$ cat config.mk
export PLATFORM = asap7
export DESIGN_NAME = cadr_clock_gen
export DESIGN_NICKNAME = d
export VERILOG_FILES = /design/src/rtl/cadr_clk_pkg.sv /design/src/rtl/clk_tap_line.sv /design/src/rtl/cadr_clock_gen.sv
export SDC_FILE = /design/constraint.sdc
export NUM_CORES = 1
export LEC_CHECK = 0
export BUFFER_PORTS_ARGS = -buffer_cell BUFx2_ASAP7_75t_R
export CORE_ASPECT_RATIO = 1.25
export CORE_UTILIZATION = 50
export CORNER = TC
export CTS_BUF_LIST = BUFx4_ASAP7_75t_R BUFx8_ASAP7_75t_R
export DETAILED_ROUTE_END_ITERATION = 6
export PLACE_DENSITY_LB_ADDON = 0.2
export SLEW_MARGIN = 20
export SYNTH_ARGS = -nofsm -noshare
export SYNTH_HDL_FRONTEND = slang
export SYNTH_HIERARCHICAL = 1
export SYNTH_MINIMUM_KEEP_SIZE = 0
export SYNTH_SLANG_ARGS = --single-unit
$ cat constraint.sdc
# times in ps, capacitances in fF
create_clock -name clk -period 270 [get_ports clk]
set_input_delay 27 -clock clk [delete_from_list [all_inputs] [get_ports clk]]
set_output_delay 27 -clock clk [all_outputs]
set_load 3 [all_outputs]
$ cat src/rtl/cadr_clk_pkg.sv
// Shared state encoding and default tick constants for the CADR machine-cycle clock generator.
package cadr_clk_pkg;

  typedef enum logic [1:0] {
    ST_IDLE = 2'd0,
    ST_RUN  = 2'd1,
    ST_STEP = 2'd2
  } clk_state_e;

  localparam int CNT_W           = 6;
  localparam int TAP_WIDTH       = 5;
  localparam int DEF_SHORT_TICKS = 16;
  localparam int DEF_LONG_TICKS  = 24;
  localparam int DEF_HIGH_TICKS  = 6;
  localparam int DEF_WP_START    = 10;
  localparam int DEF_WP_LEN      = 4;

  function automatic logic [CNT_W-1:0] to_cnt(input int v);
    return v[CNT_W-1:0];
  endfunction

endpackage

$ cat src/rtl/clk_tap_line.sv
// Clocked replacement for the analog delay line: tap k carries din delayed k+1 ticks.
module clk_tap_line #(
  parameter int WIDTH = 5
) (
  input  logic             clk,
  input  logic             reset,
  input  logic             din,
  output logic [WIDTH-1:0] taps
);

  always_ff @(posedge clk) begin
    if (reset) taps <= '0;
    else       taps <= {taps[WIDTH-2:0], din};
  end

endmodule

$ cat src/rtl/cadr_clock_gen.sv
// Machine-cycle clock generator: free-run or single-step cycles of short/long length,
// producing the tpclk phase, tpwp write pulse, delay-line taps and a completed-cycle counter.
//
// state   | meaning
// --------+-----------------------------------------------------------
// ST_IDLE | no cycle in progress, cnt held at 0, pulses low
// ST_RUN  | free-running; next cycle starts back-to-back while run=1
// ST_STEP | single stepped cycle; step_ack after it unless run rose
module cadr_clock_gen
  import cadr_clk_pkg::*;
#(
  parameter int          SHORT_TICKS    = DEF_SHORT_TICKS,
  parameter int          LONG_TICKS     = DEF_LONG_TICKS,
  parameter int          HIGH_TICKS     = DEF_HIGH_TICKS,
  parameter int          WP_START       = DEF_WP_START,
  parameter int          WP_LEN         = DEF_WP_LEN,
  parameter logic [15:0] CYC_COUNT_INIT = 16'h0000
) (
  input  logic                 clk,
  input  logic                 reset,
  input  logic                 run,
  input  logic                 step_req,
  input  logic                 long_cycle,
  output logic                 step_ack,
  output logic                 tpclk,
  output logic                 tpwp,
  output logic [TAP_WIDTH-1:0] taps,
  output logic                 cyc_start,
  output logic                 busy,
  output logic [15:0]          cyc_count
);

  if (!(HIGH_TICKS > 0 && HIGH_TICKS < SHORT_TICKS && SHORT_TICKS <= LONG_TICKS &&
        LONG_TICKS <= 63 && WP_START >= 0 && WP_LEN > 0 &&
        WP_START + WP_LEN <= SHORT_TICKS)) begin : g_param_check
    $error("cadr_clock_gen: illegal tick parameters");
  end

  localparam logic [CNT_W-1:0] SHORT_C    = to_cnt(SHORT_TICKS);
  localparam logic [CNT_W-1:0] LONG_C     = to_cnt(LONG_TICKS);
  localparam logic [CNT_W-1:0] HIGH_C     = to_cnt(HIGH_TICKS);
  localparam logic [CNT_W-1:0] WP_START_C = to_cnt(WP_START);
  localparam logic [CNT_W-1:0] WP_END_C   = to_cnt(WP_START + WP_LEN);

  clk_state_e       state, state_n;
  logic [CNT_W-1:0] cnt, cnt_n;
  logic [CNT_W-1:0] period, period_n;
  logic             start, cycle_end, ack_n, busy_n;

  always_comb begin
    state_n   = state;
    cnt_n     = cnt;
    period_n  = period;
    start     = 1'b0;
    ack_n     = 1'b0;
    cycle_end = (state != ST_IDLE) && (cnt == period - 6'd1);
    case (state)
      ST_IDLE: begin
        if (run) begin
          state_n = ST_RUN;
          start   = 1'b1;
        end else if (step_req) begin
          state_n = ST_STEP;
          start   = 1'b1;
        end
      end
      ST_RUN, ST_STEP: begin
        if (cycle_end) begin
          if (run) begin
            state_n = ST_RUN;
            start   = 1'b1;
          end else begin
            state_n = ST_IDLE;
            ack_n   = (state == ST_STEP);
          end
        end else begin
          cnt_n = cnt + 6'd1;
        end
      end
      default: state_n = ST_IDLE;
    endcase
    // Cycle length is frozen at the start edge; later long_cycle changes wait for the next cycle.
    if (start) begin
      cnt_n    = '0;
      period_n = long_cycle ? LONG_C : SHORT_C;
    end else if (state_n == ST_IDLE) begin
      cnt_n = '0;
    end
    busy_n = (state_n != ST_IDLE);
  end

  always_ff @(posedge clk) begin
    if (reset) begin
      state     <= ST_IDLE;
      cnt       <= '0;
      period    <= SHORT_C;
      tpclk     <= 1'b0;
      tpwp      <= 1'b0;
      cyc_start <= 1'b0;
      step_ack  <= 1'b0;
      cyc_count <= CYC_COUNT_INIT;
    end else begin
      state     <= state_n;
      cnt       <= cnt_n;
      period    <= period_n;
      tpclk     <= busy_n && (cnt_n < HIGH_C);
      tpwp      <= busy_n && (cnt_n >= WP_START_C) && (cnt_n < WP_END_C);
      cyc_start <= start;
      step_ack  <= ack_n;
      if (cycle_end) cyc_count <= cyc_count + 16'd1;
    end
  end

  assign busy = (state != ST_IDLE);

  clk_tap_line #(.WIDTH(TAP_WIDTH)) u_taps (
    .clk   (clk),
    .reset (reset),
    .din   (tpclk),
    .taps  (taps)
  );

endmodule

# After elaboration in Yosys (flattened, before gate mapping)
# Cells that the tools add are included.
# word_totals
regBits	39
output_inout_bits	26
# classes
addsub	3
n_lt_le_gt_ge	3
eq_ne	3
mux	15
bitwise_logic	2
n_reduce_logical	10
# ops
op	n
$mux W6	4
$add A16 B1 Y16 const B	1
$add A6 B1 Y6 const B	1
$eq A6 B6 Y1	1
$ge A6 B4 Y1 const B	1
$lt A6 B3 Y1 const B	1
$lt A6 B4 Y1 const B	1
$mux W2	3
$sub A6 B1 Y6 const B	1
$mux W1	5
$logic_and A1 B1 Y1	4
$logic_not A2 Y1	2
$mux W4	1
$pmux W2 S2	1
$reduce_bool A2 Y1	2
$reduce_or A4 Y1	1
$eq A2 B1 Y1 const B	1
$eq A2 B2 Y1 const B	1
$not A1 Y1	2
$pmux W1 S2	1
$reduce_or A2 Y1	1

# Longest topological paths before layout
# Gate-level depths: netlist of run 1.
# logic_depth
ltp_word	11
ltp_mapped	8

# By module
# The synthesis of run 1 kept the hierarchy.
# modules_own_cells
mod	n_inst	cells_per_inst	area_per_inst_um2	seq_area_each_um2
cadr_clock_gen	1	191	23.780	8.456
clk_tap_line	1	16	2.231	1.458

# Least setup slack after synthesis of run 1
# No wires, ideal clock.
# synth_path
kind	register to register
startpoint	register cnt[4]
endpoint	register cyc_count[5]
setup_ps	20.2
t_arrival_ps	254.0
required_time_ps	249.8
slack_ps	-4.2
path_stages_with_launch	7
synth_period_minus_slack_ps	274.2
cell_sequence	DFFHQNx1 INVx1 AND4x1 OA21x2 BUFx3 AND5x1 OA211x2
# synth_via
elab_chain_cells	2
# synth_lines
element	line	source
start, declared	cadr_clock_gen.sv:46	logic [CNT_W-1:0] cnt, cnt_n;
start signal, assigned	cadr_clock_gen.sv:104	cnt <= cnt_n;
$eq A6 B6 Y1	cadr_clock_gen.sv:56	cycle_end = (state != ST_IDLE) && (cnt == period - 6'd1);
$logic_and A1 B1 Y1	cadr_clock_gen.sv:56	
end signal, assigned	cadr_clock_gen.sv:110	if (cycle_end) cyc_count <= cyc_count + 16'd1;
end, declared	cadr_clock_gen.sv:30	output logic [15:0] cyc_count
# Every way passes these cells.
# A chain may end at the register's enable or synchronous reset.

# Final worst setup path of run 1
# layout_path
startpoint	register cnt[3]
endpoint	register cyc_count[11]
# The elaborated chain is that of the path after synthesis.

==> key figures, run 1 <==
Run status
  • Outcome: complete, no violations

Floorplanning
  • Full die area: ~85 um^2
  • Die height: ~10 um
  • Core area: roughly 50 um^2
  • Total I/O pin count: 31
  • Die X: ~8.5 um
  • Num rows: 29
  • Initial Util: 52.1%

Route
  • Via count of the routed design: 1969
  • Antenna Nets Post-Route: 0
  • M4 routed WL: 41 um
  • M2 Routed Length: ~190 um
  • Pre-antenna DRT Iters: 3
  • Initial detailed-routing violation count: between 90 and 100
  • Avg WL per Cell: 1.56 um
  • Via density: 6.17
  • M3 WL: 253 um
  • Final WL: 497 um
  • DR DRC count: 0

Critical path
  • Cell mode on critical path: BUFx3
  • CP peak stage delay: 66 ps
  • Max FO, Critical Path: 6
  • Cell family with most CP delay: simple AND/OR/NAND/NOR gates
  • Crit path depth: 6
  • Critical Path Sink: cyc_count[11]
  • Worst R2R Path Depth: 6
  • Bufs and invs on worst path: 2
  • Worst EP required: 315 ps
  • Crit path max-delay cell type: DFFHQNx1
  • Setup crit start: cnt[3]
  • Reg-to-reg endpoint: cyc_count[11]
  • Reg2reg setup slack: about 5.4 ps
  • CP Class: reg -> reg
  • Worst Setup Start Kind: flop
  • Startpoint of the worst-slack reg-to-reg timing path: cnt[3]
  • Crit end category: flop
  • CP cell instances: BUFx3 -> AND4x1 -> OA21x2 -> BUFx3 -> AO31x2 -> AND3x2
  • CP arrival: 309 ps

Timing
  • Final Hold Viols: 0
  • Slew HR: 75.7%
  • Post-Route Skew: about 3.5 ps
  • Final setup viols: 0
  • Hold slack: roughly 6.5 ps
  • Pins Over Slew Limit: 0
  • Min cycle time layout: 265 ps
  • Max frequency: 3780 MHz
  • Period utilization: 98.0%
  • RSZ-0062 raised after global routing: no
  • Setup TNS: 0 ps
  • Worst-Margin Slew: 77.7 ps

Yosys
  • Post-synthesis cell area: 26.0 um^2
  • Number of synthesized register bits: 34
  • Simple-gate share of the synthesized area: 32.0%
  • Complex-gate fraction of the synthesized area: 17.7%
  • Syn Area/Cell: roughly 0.13 um^2
  • Synth top area share: 38.1%
  • Largest family of logic cells by synthesized area: simple AND/OR/NAND/NOR gates
  • Xor-xnor portion of the synthesized cell area: 1.85%
  • Mapped Cells: 207
  • Sequential area share after synthesis: a little under two fifths
  • Synthesis Warnings: 33
  • Adder-Cell Fraction of Synth Area: 0.504%
  • Asr flop ratio synth: 0%
  • Top FF cell, synth: DFFHQNx1
  • Largest cells by area after synthesis: DFFHQNx1 (38%), AND3x1 (6.1%), INVx1 (5.5%)
  • Post-Synthesis Net Count: 212
  • Post-synth top area cell: DFFHQNx1
  • Synth cell types: 31

Layout
  • Share of layout cells above drive strength 1: 39.8%
  • Commonest cells after routing, fill and taps aside: DFFHQNx1 (34), INVx1 (32), BUFx2 (31), BUFx3 (26), AND3x1 (18)
  • Final core occ: 64.3%
  • Number of antenna diodes: 0
  • Cell area after layout: between 30 and 40 um^2
  • # fillers: 283
  • Area growth from synthesis to layout: 23.4%
  • Final #Nets: 265
  • Commonest non-fill, non-tap cell in the layout: DFFHQNx1

Job
  • Max_cap viols: 0

Global routing
  • Largest net degree at the start of global routing: 20
  • First-pass GRT wire length: 802 um
  • Total GRT Usage: 7.51%
  • Congestion Overflow GR: 0
  • Vias in the first global route: between 1500 and 2000

Clock network
  • Num CTS Buffers: 5
  • Htree depth: 2
  • Clk slew on worst S/H paths: between 20 and 25 ps
  • CTS tree: done
  • Clock Path Buffers: 2
  • Worst-skew pair later-pin latency: 56 ps
  • CTS sink cnt: 34
  • Clock root buffer: BUFx4

Placed design
  • Dpl hpwl: 378 um
  • Placer's final routability congestion estimate: roughly 0.52
  • Port buffer count: 30
  • Area after DPL: 31.2 um^2

Pwr
  • Pwr dens: roughly 9400 nW/um^2
  • Peak supply drop: around 2400 uV
  • P_leak: between 30 and 40 nW

Worst hold path
  • HP Class: in -> reg
[power breakdown]
group	internal [W]	switching, W
Combinational	0.0000214	0.0000240
Sequential	0.000157	0.00000419
Clock	0.0000386	0.0000566
Total	0.000217	0.0000847
[synthesized netlist by cell type, types with 6 or more instances]
library cell and number:
BUFx2 6, OR4x1 12, AO21x1 12, AND4x1 6, OA21x2 7, AND3x1 18
INVx1 33, OR3x1 12, DFFHQNx1 34, NOR2x1 13, OA211x2 7
[cell type report]
class,count,area [um^2],area share [%]
multi-input cells,126,13.6,42.3
flip-flops and latches,34,9.91,30.9
repair buffers,57,4.53,14.1
well taps,58,1.69,5.27
inverters,36,1.63,5.09
clock buffers,5,0.510,1.59
clock inverters,3,0.248,0.772
[metal layers]
metal | GRT usage [%] | up-vias | part of all wire (%)
M5 | 2.05 | 0 | 2.4
M1 | - | 828 | -
M7 | 0 | - | 0
M4 | 3.31 | 17 | 8.2
M3 | 15.6 | 74 | 51
M2 | 15.6 | 1050 | 38
M6 | 0 | 0 | 0
[logic make-up (layout without fill, tap and decap cells)]
family / count (synthesis) / in the layout
AND/OR/NAND/NOR: 85 / 85
XOR/XNOR: 3 / 3
AO/OA/AOI/OAI: 37 / 37
flip-flops: 34 / 34
buffers and inverters: 47 / 101
adder cells (fa/ha/maj): 1 / 1
[worst reg2reg max path: stages (launching register included)]
cell,delay (ps)
DFFHQNx1,66
BUFx3,29
AND4x1,42
OA21x2,40
BUFx3,28
AO31x2,22
AND3x2,27
[per-stage QoR]
| step | setup WS (ps) | power (W) | cells |
|---|---|---|---|
| finish | 5.43 | 0.000301 | 319 |
| global route | 0.703 | 0.000310 | 319 |
| CTS | 4.10 | 0.000302 | 317 |
| detailed placement | 3.34 | 0.000212 | 309 |
| global placement | 1.91 | 0.000212 | 309 |
| floorplan | 0.750 | 0.000201 | 207 |
[what timing repair did]
| item | CTS | global route |
|---|---|---|
| gates resized for setup | 0 | 1 |
| endpoints found under the setup margin | 0 | 5 |
| setup buffers | 0 | 1 |
| hold buffers | 0 | 1 |
| hold endpoints to repair | 0 | 1 |
[worst min path at each step]
stage | start | end | depth (start not counted)
6_report | run | step_ack | 3
5_1_grt | run | step_ack | 3
4_1_cts | long_cycle | period[3] | 2
3_5_place_dp | u_taps/taps[2] | u_taps/taps[3] | 1
3_3_place_gp | u_taps/taps[3] | u_taps/taps[4] | 1
2_1_floorplan | reset | u_taps/taps[1] | 1
[state kept, by name (all words and copies together) (netlist names), 2 cells and up]
signal and flops:
cnt 6, cyc_count 16, state 2, u_taps/taps 5
No activity file was read; power rests on OpenSTA's default activity.
==> run 2: changes to the inputs <==
--- a/config.mk
+++ b/config.mk
@@ -12,6 +12,7 @@
 export CTS_BUF_LIST = BUFx4_ASAP7_75t_R BUFx8_ASAP7_75t_R
 export DETAILED_ROUTE_END_ITERATION = 6
 export PLACE_DENSITY_LB_ADDON = 0.2
+export SETUP_SLACK_MARGIN = 20.0
 export SLEW_MARGIN = 20
 export SYNTH_ARGS = -nofsm -noshare
 export SYNTH_HDL_FRONTEND = slang
==> key figures, run 2 (synthesis gave the netlist of run 1 again) <==
Run status
  • Outcome: complete, no violations

Layout
  • Area growth from synthesis to layout: 30.8%
  • Final #Nets: 280 (+5.7%)
  • Max reg flops: 16 (unchanged)
  • Non-filler cells, final: 334 (+4.7%)
  • Sequential Area: 9.91 um^2 (unchanged)
  • Commonest cells after routing, fill and taps aside: BUFx3 (37), DFFHQNx1 (34), INVx1 (32), BUFx2 (30), AND3x1 (18)
  • Share of layout cells above drive strength 1: 43.8% (+4.0 points)
  • Most flop-heavy register: cyc_count
  • # fillers: 305 (+7.8%)
  • Final core occ: 68.2% (+3.9 points)
  • Multi-input gate area: 13.7 um^2 (+1.4%)
  • Commonest non-fill, non-tap cell in the layout: BUFx3
  • Top Registers: cyc_count x16, cnt x6, u_taps/taps x5
  • Number of antenna diodes: 0 (unchanged)

Clock network
  • Clk slew on worst S/H paths: 22 ps (about the same)
  • CTS tree: done
  • Clock Path Buffers: 2 (unchanged)
  • Cts hold-fix bufs: 0 (unchanged)
  • Htree depth: 2 (unchanged)
  • CTS sink cnt: 34 (unchanged)
  • Clock root buffer: BUFx4
  • Num CTS Buffers: 5 (unchanged)
  • Worst-skew pair later-pin latency: 56 ps (about the same)

Placed design
  • Cells after DPL: 312 (+0.97%)
  • Placer's final routability congestion estimate: 0.512 (-2.5%)
  • Dpl hpwl: 390 um (+3.0%)
  • Port buffer count: 30 (unchanged)

Route
  • M4 routed WL: 47 um (+15%)
  • Avg WL per Cell: 1.59 um (+2.0%)
  • Final WL: 531 um (+6.8%)
  • Via density: 6.23 (+0.89%)
  • Initial detailed-routing violation count: 33 (-64%)
  • M3 WL: 283 um (+12%)
  • DR DRC count: 0 (unchanged)
  • Antenna Nets Post-Route: 0 (unchanged)
  • Via count of the routed design: 2080 (+5.6%)
  • M2 Routed Length: 192 um (+1.1%)
  • Pre-antenna DRT Iters: 2 (-1)

Critical path
  • Crit end category: flop
  • Setup crit start: cnt[4]
  • Worst Setup Start Kind: flop
  • Crit path max-delay cell type: DFFHQNx1
  • Startpoint of the worst-slack reg-to-reg timing path: cnt[4]
  • Max FO, Critical Path: 6 (unchanged)
  • Worst EP required: 321 ps (+6 ps)
  • CP arrival: 316 ps (+7 ps)
  • CP peak stage delay: 68 ps (+2 ps)
  • CP Class: reg -> reg
  • CP cell instances: INVx2 -> OR4x1 -> AO21x1 -> BUFx6f -> OR5x1 -> OA211x2

Timing
  • Hold slack: 2.28 ps (-4.24 ps)
  • Worst-Margin Slew: 77.9 ps (+0.213 ps)
  • Final Hold Viols: 0 (unchanged)
  • Min cycle time layout: 265 ps (+0.841 ps)
  • RSZ-0062 raised after global routing: yes
  • Pins Over Slew Limit: 0 (unchanged)
  • Post-Route Skew: 3.27 ps (-0.209 ps)
  • Period utilization: 98.3% (+0.31 points)
  • Max frequency: 3770 MHz (-0.32%)
  • Final setup viols: 0 (unchanged)
  • Slew HR: 75.7% (about the same)

Global routing
  • Vias in the first global route: 1941 (+3.7%)
  • First-pass GRT wire length: 853 um (+6.4%)
  • Total GRT Usage: 7.99% (+0.47 points)
  • Largest net degree at the start of global routing: 20 (unchanged)
  • Congestion Overflow GR: 0 (unchanged)

Pwr
  • P_leak: 35.7 nW (+15%)
  • Total power: 0.000302 W (+0.37%)
  • Peak supply drop: 2440 uV (+3.5%)
  • Sw frac: 28.1% (-0.034 points)
  • P_sw: 0.0000849 W (+0.24%)
  • Pwr dens: 8890 nW/um^2 (-5.4%)
  • P_int: 0.000218 W (+0.41%)
  • Power share of the sequential group: 53.3% (about the same)
  • Comb pwr share: 15.1% (about the same)
  • Clock group share of total power: 31.6% (about the same)

Worst hold path
  • Hold wc startpoint: long_cycle
  • HP Class: in -> reg

Floorplanning
  • Core area: 49.9 um^2 (unchanged)
  • Initial Util: 52.1% (unchanged)
  • Die X: 8.45 um (unchanged)
  • Num rows: 29 (unchanged)
  • Full die area: 85.1 um^2 (unchanged)
  • Total I/O pin count: 31 (unchanged)
  • Die height: 10.1 um (unchanged)

Job
  • Max_cap viols: 0 (unchanged)
## run 2: changes by cell type in the layout (fill, tap and decap cells not counted), sizes merged
cell  before  now
BUF       62   77
## run 2: layout make-up
type                       instances  share of cell area (%)
sequential                        34                    29.1
tap                               58                    4.97
timing repair buffer              72                    18.4
clock inverter                     3                   0.728
multi-input combinational        126                    40.4
inverter                          36                    4.84
clock buffer                       5                    1.50
## run 2: metrics by stage
step	area [um^2]	TNS [ps]	setup slack, ps
2_1_floorplan	26.2	0	7.03
3_5_place_dp	31.5	0	1.53
4_1_cts	33.4	0	9.04
6_report	34.0	0	4.59
3_3_place_gp	31.5	0	6.52
5_1_grt	34.0	-1.08	-1.08
## run 2: worst max-delay path: cells and delay by family (launching register included)
kind	cells	cell delay, ps
AND/OR/NAND/NOR	2	85
AO/OA/AOI/OAI	2	68
flip-flops	1	68
buffers and inverters	2	38
## run 2: metal layers
layer | global-route usage, % | share of wire (%)
M2 | 16.1 | 36
M3 | 17.8 | 53
M4 | 2.81 | 8.9
M5 | 1.79 | 1.5
M6 | 0 | 0
M7 | 0 | 0
## run 2: worst paths after layout
check | to | slack (ps) | depth (start not counted)
worst min register to register | u_taps/taps[4] | 54 | 1
worst max register to register | cyc_count[14] | 5 | 6
worst max-delay path | cyc_count[14] | 5 | 6
worst min-delay path | period[3] | 2 | 2
## run 2: power by group through the flow
stage                     Clock [W]  Sequential (W)  Combinational [W]
after global placement            0        0.000168          0.0000443
after CTS                 0.0000967        0.000161          0.0000459
after detailed placement          0        0.000168          0.0000446
after floorplan                   0        0.000166          0.0000347
final                     0.0000955        0.000161          0.0000458
after global routing       0.000102        0.000162          0.0000478
## run 2: timing repair
| action | in CTS | in global routing |
|---|---|---|
| setup buffers | 8 | 6 |
| setup endpoints to repair | 11 | 17 |
| pin swaps | 4 | 7 |
| resized for setup | 7 | 0 |
==> run 3: changes to the inputs <==
--- a/config.mk
+++ b/config.mk
@@ -13,9 +13,8 @@
 export DETAILED_ROUTE_END_ITERATION = 6
 export PLACE_DENSITY_LB_ADDON = 0.2
 export SETUP_SLACK_MARGIN = 20.0
+export SKIP_CTS_REPAIR_TIMING = 1
 export SLEW_MARGIN = 20
 export SYNTH_ARGS = -nofsm -noshare
 export SYNTH_HDL_FRONTEND = slang
-export SYNTH_HIERARCHICAL = 1
-export SYNTH_MINIMUM_KEEP_SIZE = 0
 export SYNTH_SLANG_ARGS = --single-unit
==> key figures, run 3 <==
Floorplanning
  • Full die area: 78.9 um^2 (-7.2%)
  • Core area: 46.1 um^2 (-7.5%)
  • Initial Util: 51.2% (-0.90 points)
  • Die X: 8.15 um (-3.6%)
  • Num rows: 28 (-3.4%)
  • Die height: 9.69 um (-3.8%)
  • Total I/O pin count: 31 (unchanged)

Critical path
  • Crit end category: flop
  • Worst Setup Start Kind: flop
  • Worst EP required: 312 ps (-9 ps)
  • Worst R2R Path Depth: 6 (unchanged)
  • Max FO, Critical Path: 5 (-1)
  • CP arrival: 326 ps (+10 ps)
  • CP Class: reg -> reg

Route
  • M2 Routed Length: 162 um (-16%)
  • Via density: 5.71 (-8.3%)
  • Avg WL per Cell: 1.45 um (-8.6%)
  • DR DRC count: 0 (unchanged)
  • Max layer used: M5
  • Final WL: 449 um (-15%)
  • M3 WL: 233 um (-18%)
  • Via count of the routed design: 1765 (-15%)
  • Antenna Nets Post-Route: 0 (unchanged)
  • Initial detailed-routing violation count: 24 (-27%)
  • Pre-antenna DRT Iters: 2 (unchanged)
  • M4 routed WL: 36 um (-23%)

Yosys
  • Synth cell types: 29 (-6.5%)
  • Synth top area share: 41.9% (+3.8 points)
  • Mapped Cells: 189 (-8.7%)
  • Largest cells by area after synthesis: DFFHQNx1 (42%), INVx1 (6.5%), AND2x2 (4.4%)
  • Largest family of logic cells by synthesized area: simple AND/OR/NAND/NOR gates
  • Post-synth top area cell: DFFHQNx1
  • Commonest cells in the netlist: INVx1 (35), DFFHQNx1 (34), AND2x2 (12), AND3x1 (12), NOR2x1 (11)
  • Simple-gate share of the synthesized area: 30.8% (-1.2 points)
  • Count leader, synth: INVx1
  • Complex-gate fraction of the synthesized area: 11.1% (-6.6 points)
  • Syn Area/Cell: 0.125 um^2 (-0.48%)
  • Adder-Cell Fraction of Synth Area: 0.555% (+0.051 points)
  • Xor-xnor portion of the synthesized cell area: 5.61% (+3.8 points)
  • Synthesis Warnings: 1 (-97%)
  • Number of synthesized register bits: 34 (unchanged)
  • Sequential area share after synthesis: 41.9% (+3.8 points)
  • Post-synthesis cell area: 23.6 um^2 (-9.1%)
  • Top FF cell, synth: DFFHQNx1
  • Asr flop ratio synth: 0% (unchanged)
  • Post-Synthesis Net Count: 194 (-8.5%)

Clock network
  • Num CTS Buffers: 5 (unchanged)
  • Htree depth: 2 (unchanged)
  • CTS sink cnt: 34 (unchanged)
  • CTS tree: done
  • Clk slew on worst S/H paths: 21 ps (about the same)
  • Clock Path Buffers: 2 (unchanged)
  • Worst-skew pair later-pin latency: 54 ps (about the same)
  • Clock root buffer: BUFx4

Worst hold path
  • HP Class: in -> reg
  • Hold Crit Depth: 2 (unchanged)

Global routing
  • First-pass GRT wire length: 713 um (-16%)
  • Congestion Overflow GR: 0 (unchanged)
  • Vias in the first global route: 1748 (-9.9%)
  • Total GRT Usage: 7.10% (-0.88 points)
  • Largest net degree at the start of global routing: 19 (-5.0%)

Job
  • Max_cap viols: 0 (unchanged)

Layout
  • # fillers: 258 (-15%)
  • Final #Nets: 258 (-7.9%)
  • Most flop-heavy register: cyc_count
  • Sequential Area: 9.91 um^2 (unchanged)
  • Max reg flops: 16 (unchanged)
  • Share of layout cells above drive strength 1: 41.5% (-2.3 points)
  • Commonest cells after routing, fill and taps aside: INVx1 (35), DFFHQNx1 (34), BUFx2 (31), BUFx3 (30)
  • Commonest non-fill, non-tap cell in the layout: INVx1
  • Area growth from synthesis to layout: 30.0%
  • Number of antenna diodes: 0 (unchanged)
  • Multi-input gate area: 11.5 um^2 (-16%)
  • Top Registers: cyc_count x16, cnt x6, u_taps.taps x5

Run status
  • Outcome: complete, but fails checks
  • Violated checks: setup timing

Placed design
  • Placer's final routability congestion estimate: 0.533 (+4.2%)
  • Port buffer count: 30 (unchanged)
  • Dpl hpwl: 332 um (-15%)

Timing
  • Min cycle time layout: 285 ps (+19.3 ps)
  • Pins Over Slew Limit: 0 (unchanged)
  • Post-Route Skew: 3.12 ps (-0.154 ps)
  • Slew HR: 60.6% (-15 points)
  • Period utilization: 105% (+7.1 points)
  • Worst-Margin Slew: 126 ps (+48.3 ps)
  • Setup TNS: -74.3 ps (-74.3 ps)
  • Final Hold Viols: 0 (unchanged)
  • Fin worst setup slack: -14.7 ps (-19.3 ps)
  • RSZ-0062 raised after global routing: yes
  • Final setup viols: 9 (+9)
  • Max frequency: 3510 MHz (-6.8%)

Pwr
  • Peak supply drop: 1890 uV (-22%)
  • Pwr dens: 8770 nW/um^2 (-1.4%)
  • P_leak: 31.6 nW (-11%)
  • Total power: 0.000269 W (-11%)
-- run 3: cell count changes in the layout (fill, tap and decap cells not counted), moves of 4 or more --
cell     delta
AND2x2      +9
BUFx3       -7
OA21x2      -7
OAI21x1     +7
AND3x1      -6
AO21x1      -6
NAND2x1     +6
OA211x2     -5
AO31x2      -4
-- run 3: cell families (layout without fill, tap and decap cells) --
kind of cell | Yosys count | in the layout
AOI/OAI and AO/OA | 22 | 23
DFF | 34 | 34
xor gates and xnor gates | 8 | 8
adders and majority gates | 1 | 1
and+or+nand+nor | 78 | 78
buffers and inverters | 46 | 109
-- run 3: path summary, 6_finish.rpt --
kind | start | endpoint | slack (ps)
max | cnt[3] | cyc_count[4] | -15
min | long_cycle | period[3] | 4
max reg2reg | cnt[3] | cyc_count[4] | -15
min reg2reg | tpclk | u_taps.taps[0] | 52
-- run 3: through the flow --
step	hold WS [ps]	cells	util [%]	area, um^2	setup slack, ps
finish	4.32	309	66.6	30.7	-14.7
global route	1.60	309	66.6	30.7	-20.8
CTS	-11.5	299	64.2	29.6	-26.4
detailed placement	48.2	292	62.8	29.0	-28.5
global placement	47.6	292	62.8	29.0	-20.2
floorplan	46.4	189	-	23.6	-20.3
-- run 3: area by class of cell --
type	count	area share, %
inverter	38	5.55
tap	56	5.31
timing repair buffer	64	17.3
clock inverter	2	0.380
clock buffer	5	1.66
sequential	34	32.3
multi-input combinational	110	37.5
-- run 3: worst max-delay path, cell delays in order, from the launching register on --
cell	delay, ps
DFFHQNx1	65
INVx2	12
OR4x1	46
AO221x2	46
OR4x2	54
OR3x1	35
AOI21x1	13
-- run 3: per-layer routing --
layer / up-vias / GRT usage (%)
M1: 743 / -
M2: 913 / 12.9
M3: 88 / 15.9
M4: 21 / 2.92
M5: 0 / 2.66
M6: 0 / 0
M7: - / 0
-- run 3: power breakdown --
group / internal [W] / switching, W
clock: 0.0000354 / 0.0000488
sequential: 0.000152 / 0.00000230
combinational: 0.0000143 / 0.0000163
total: 0.000202 / 0.0000674
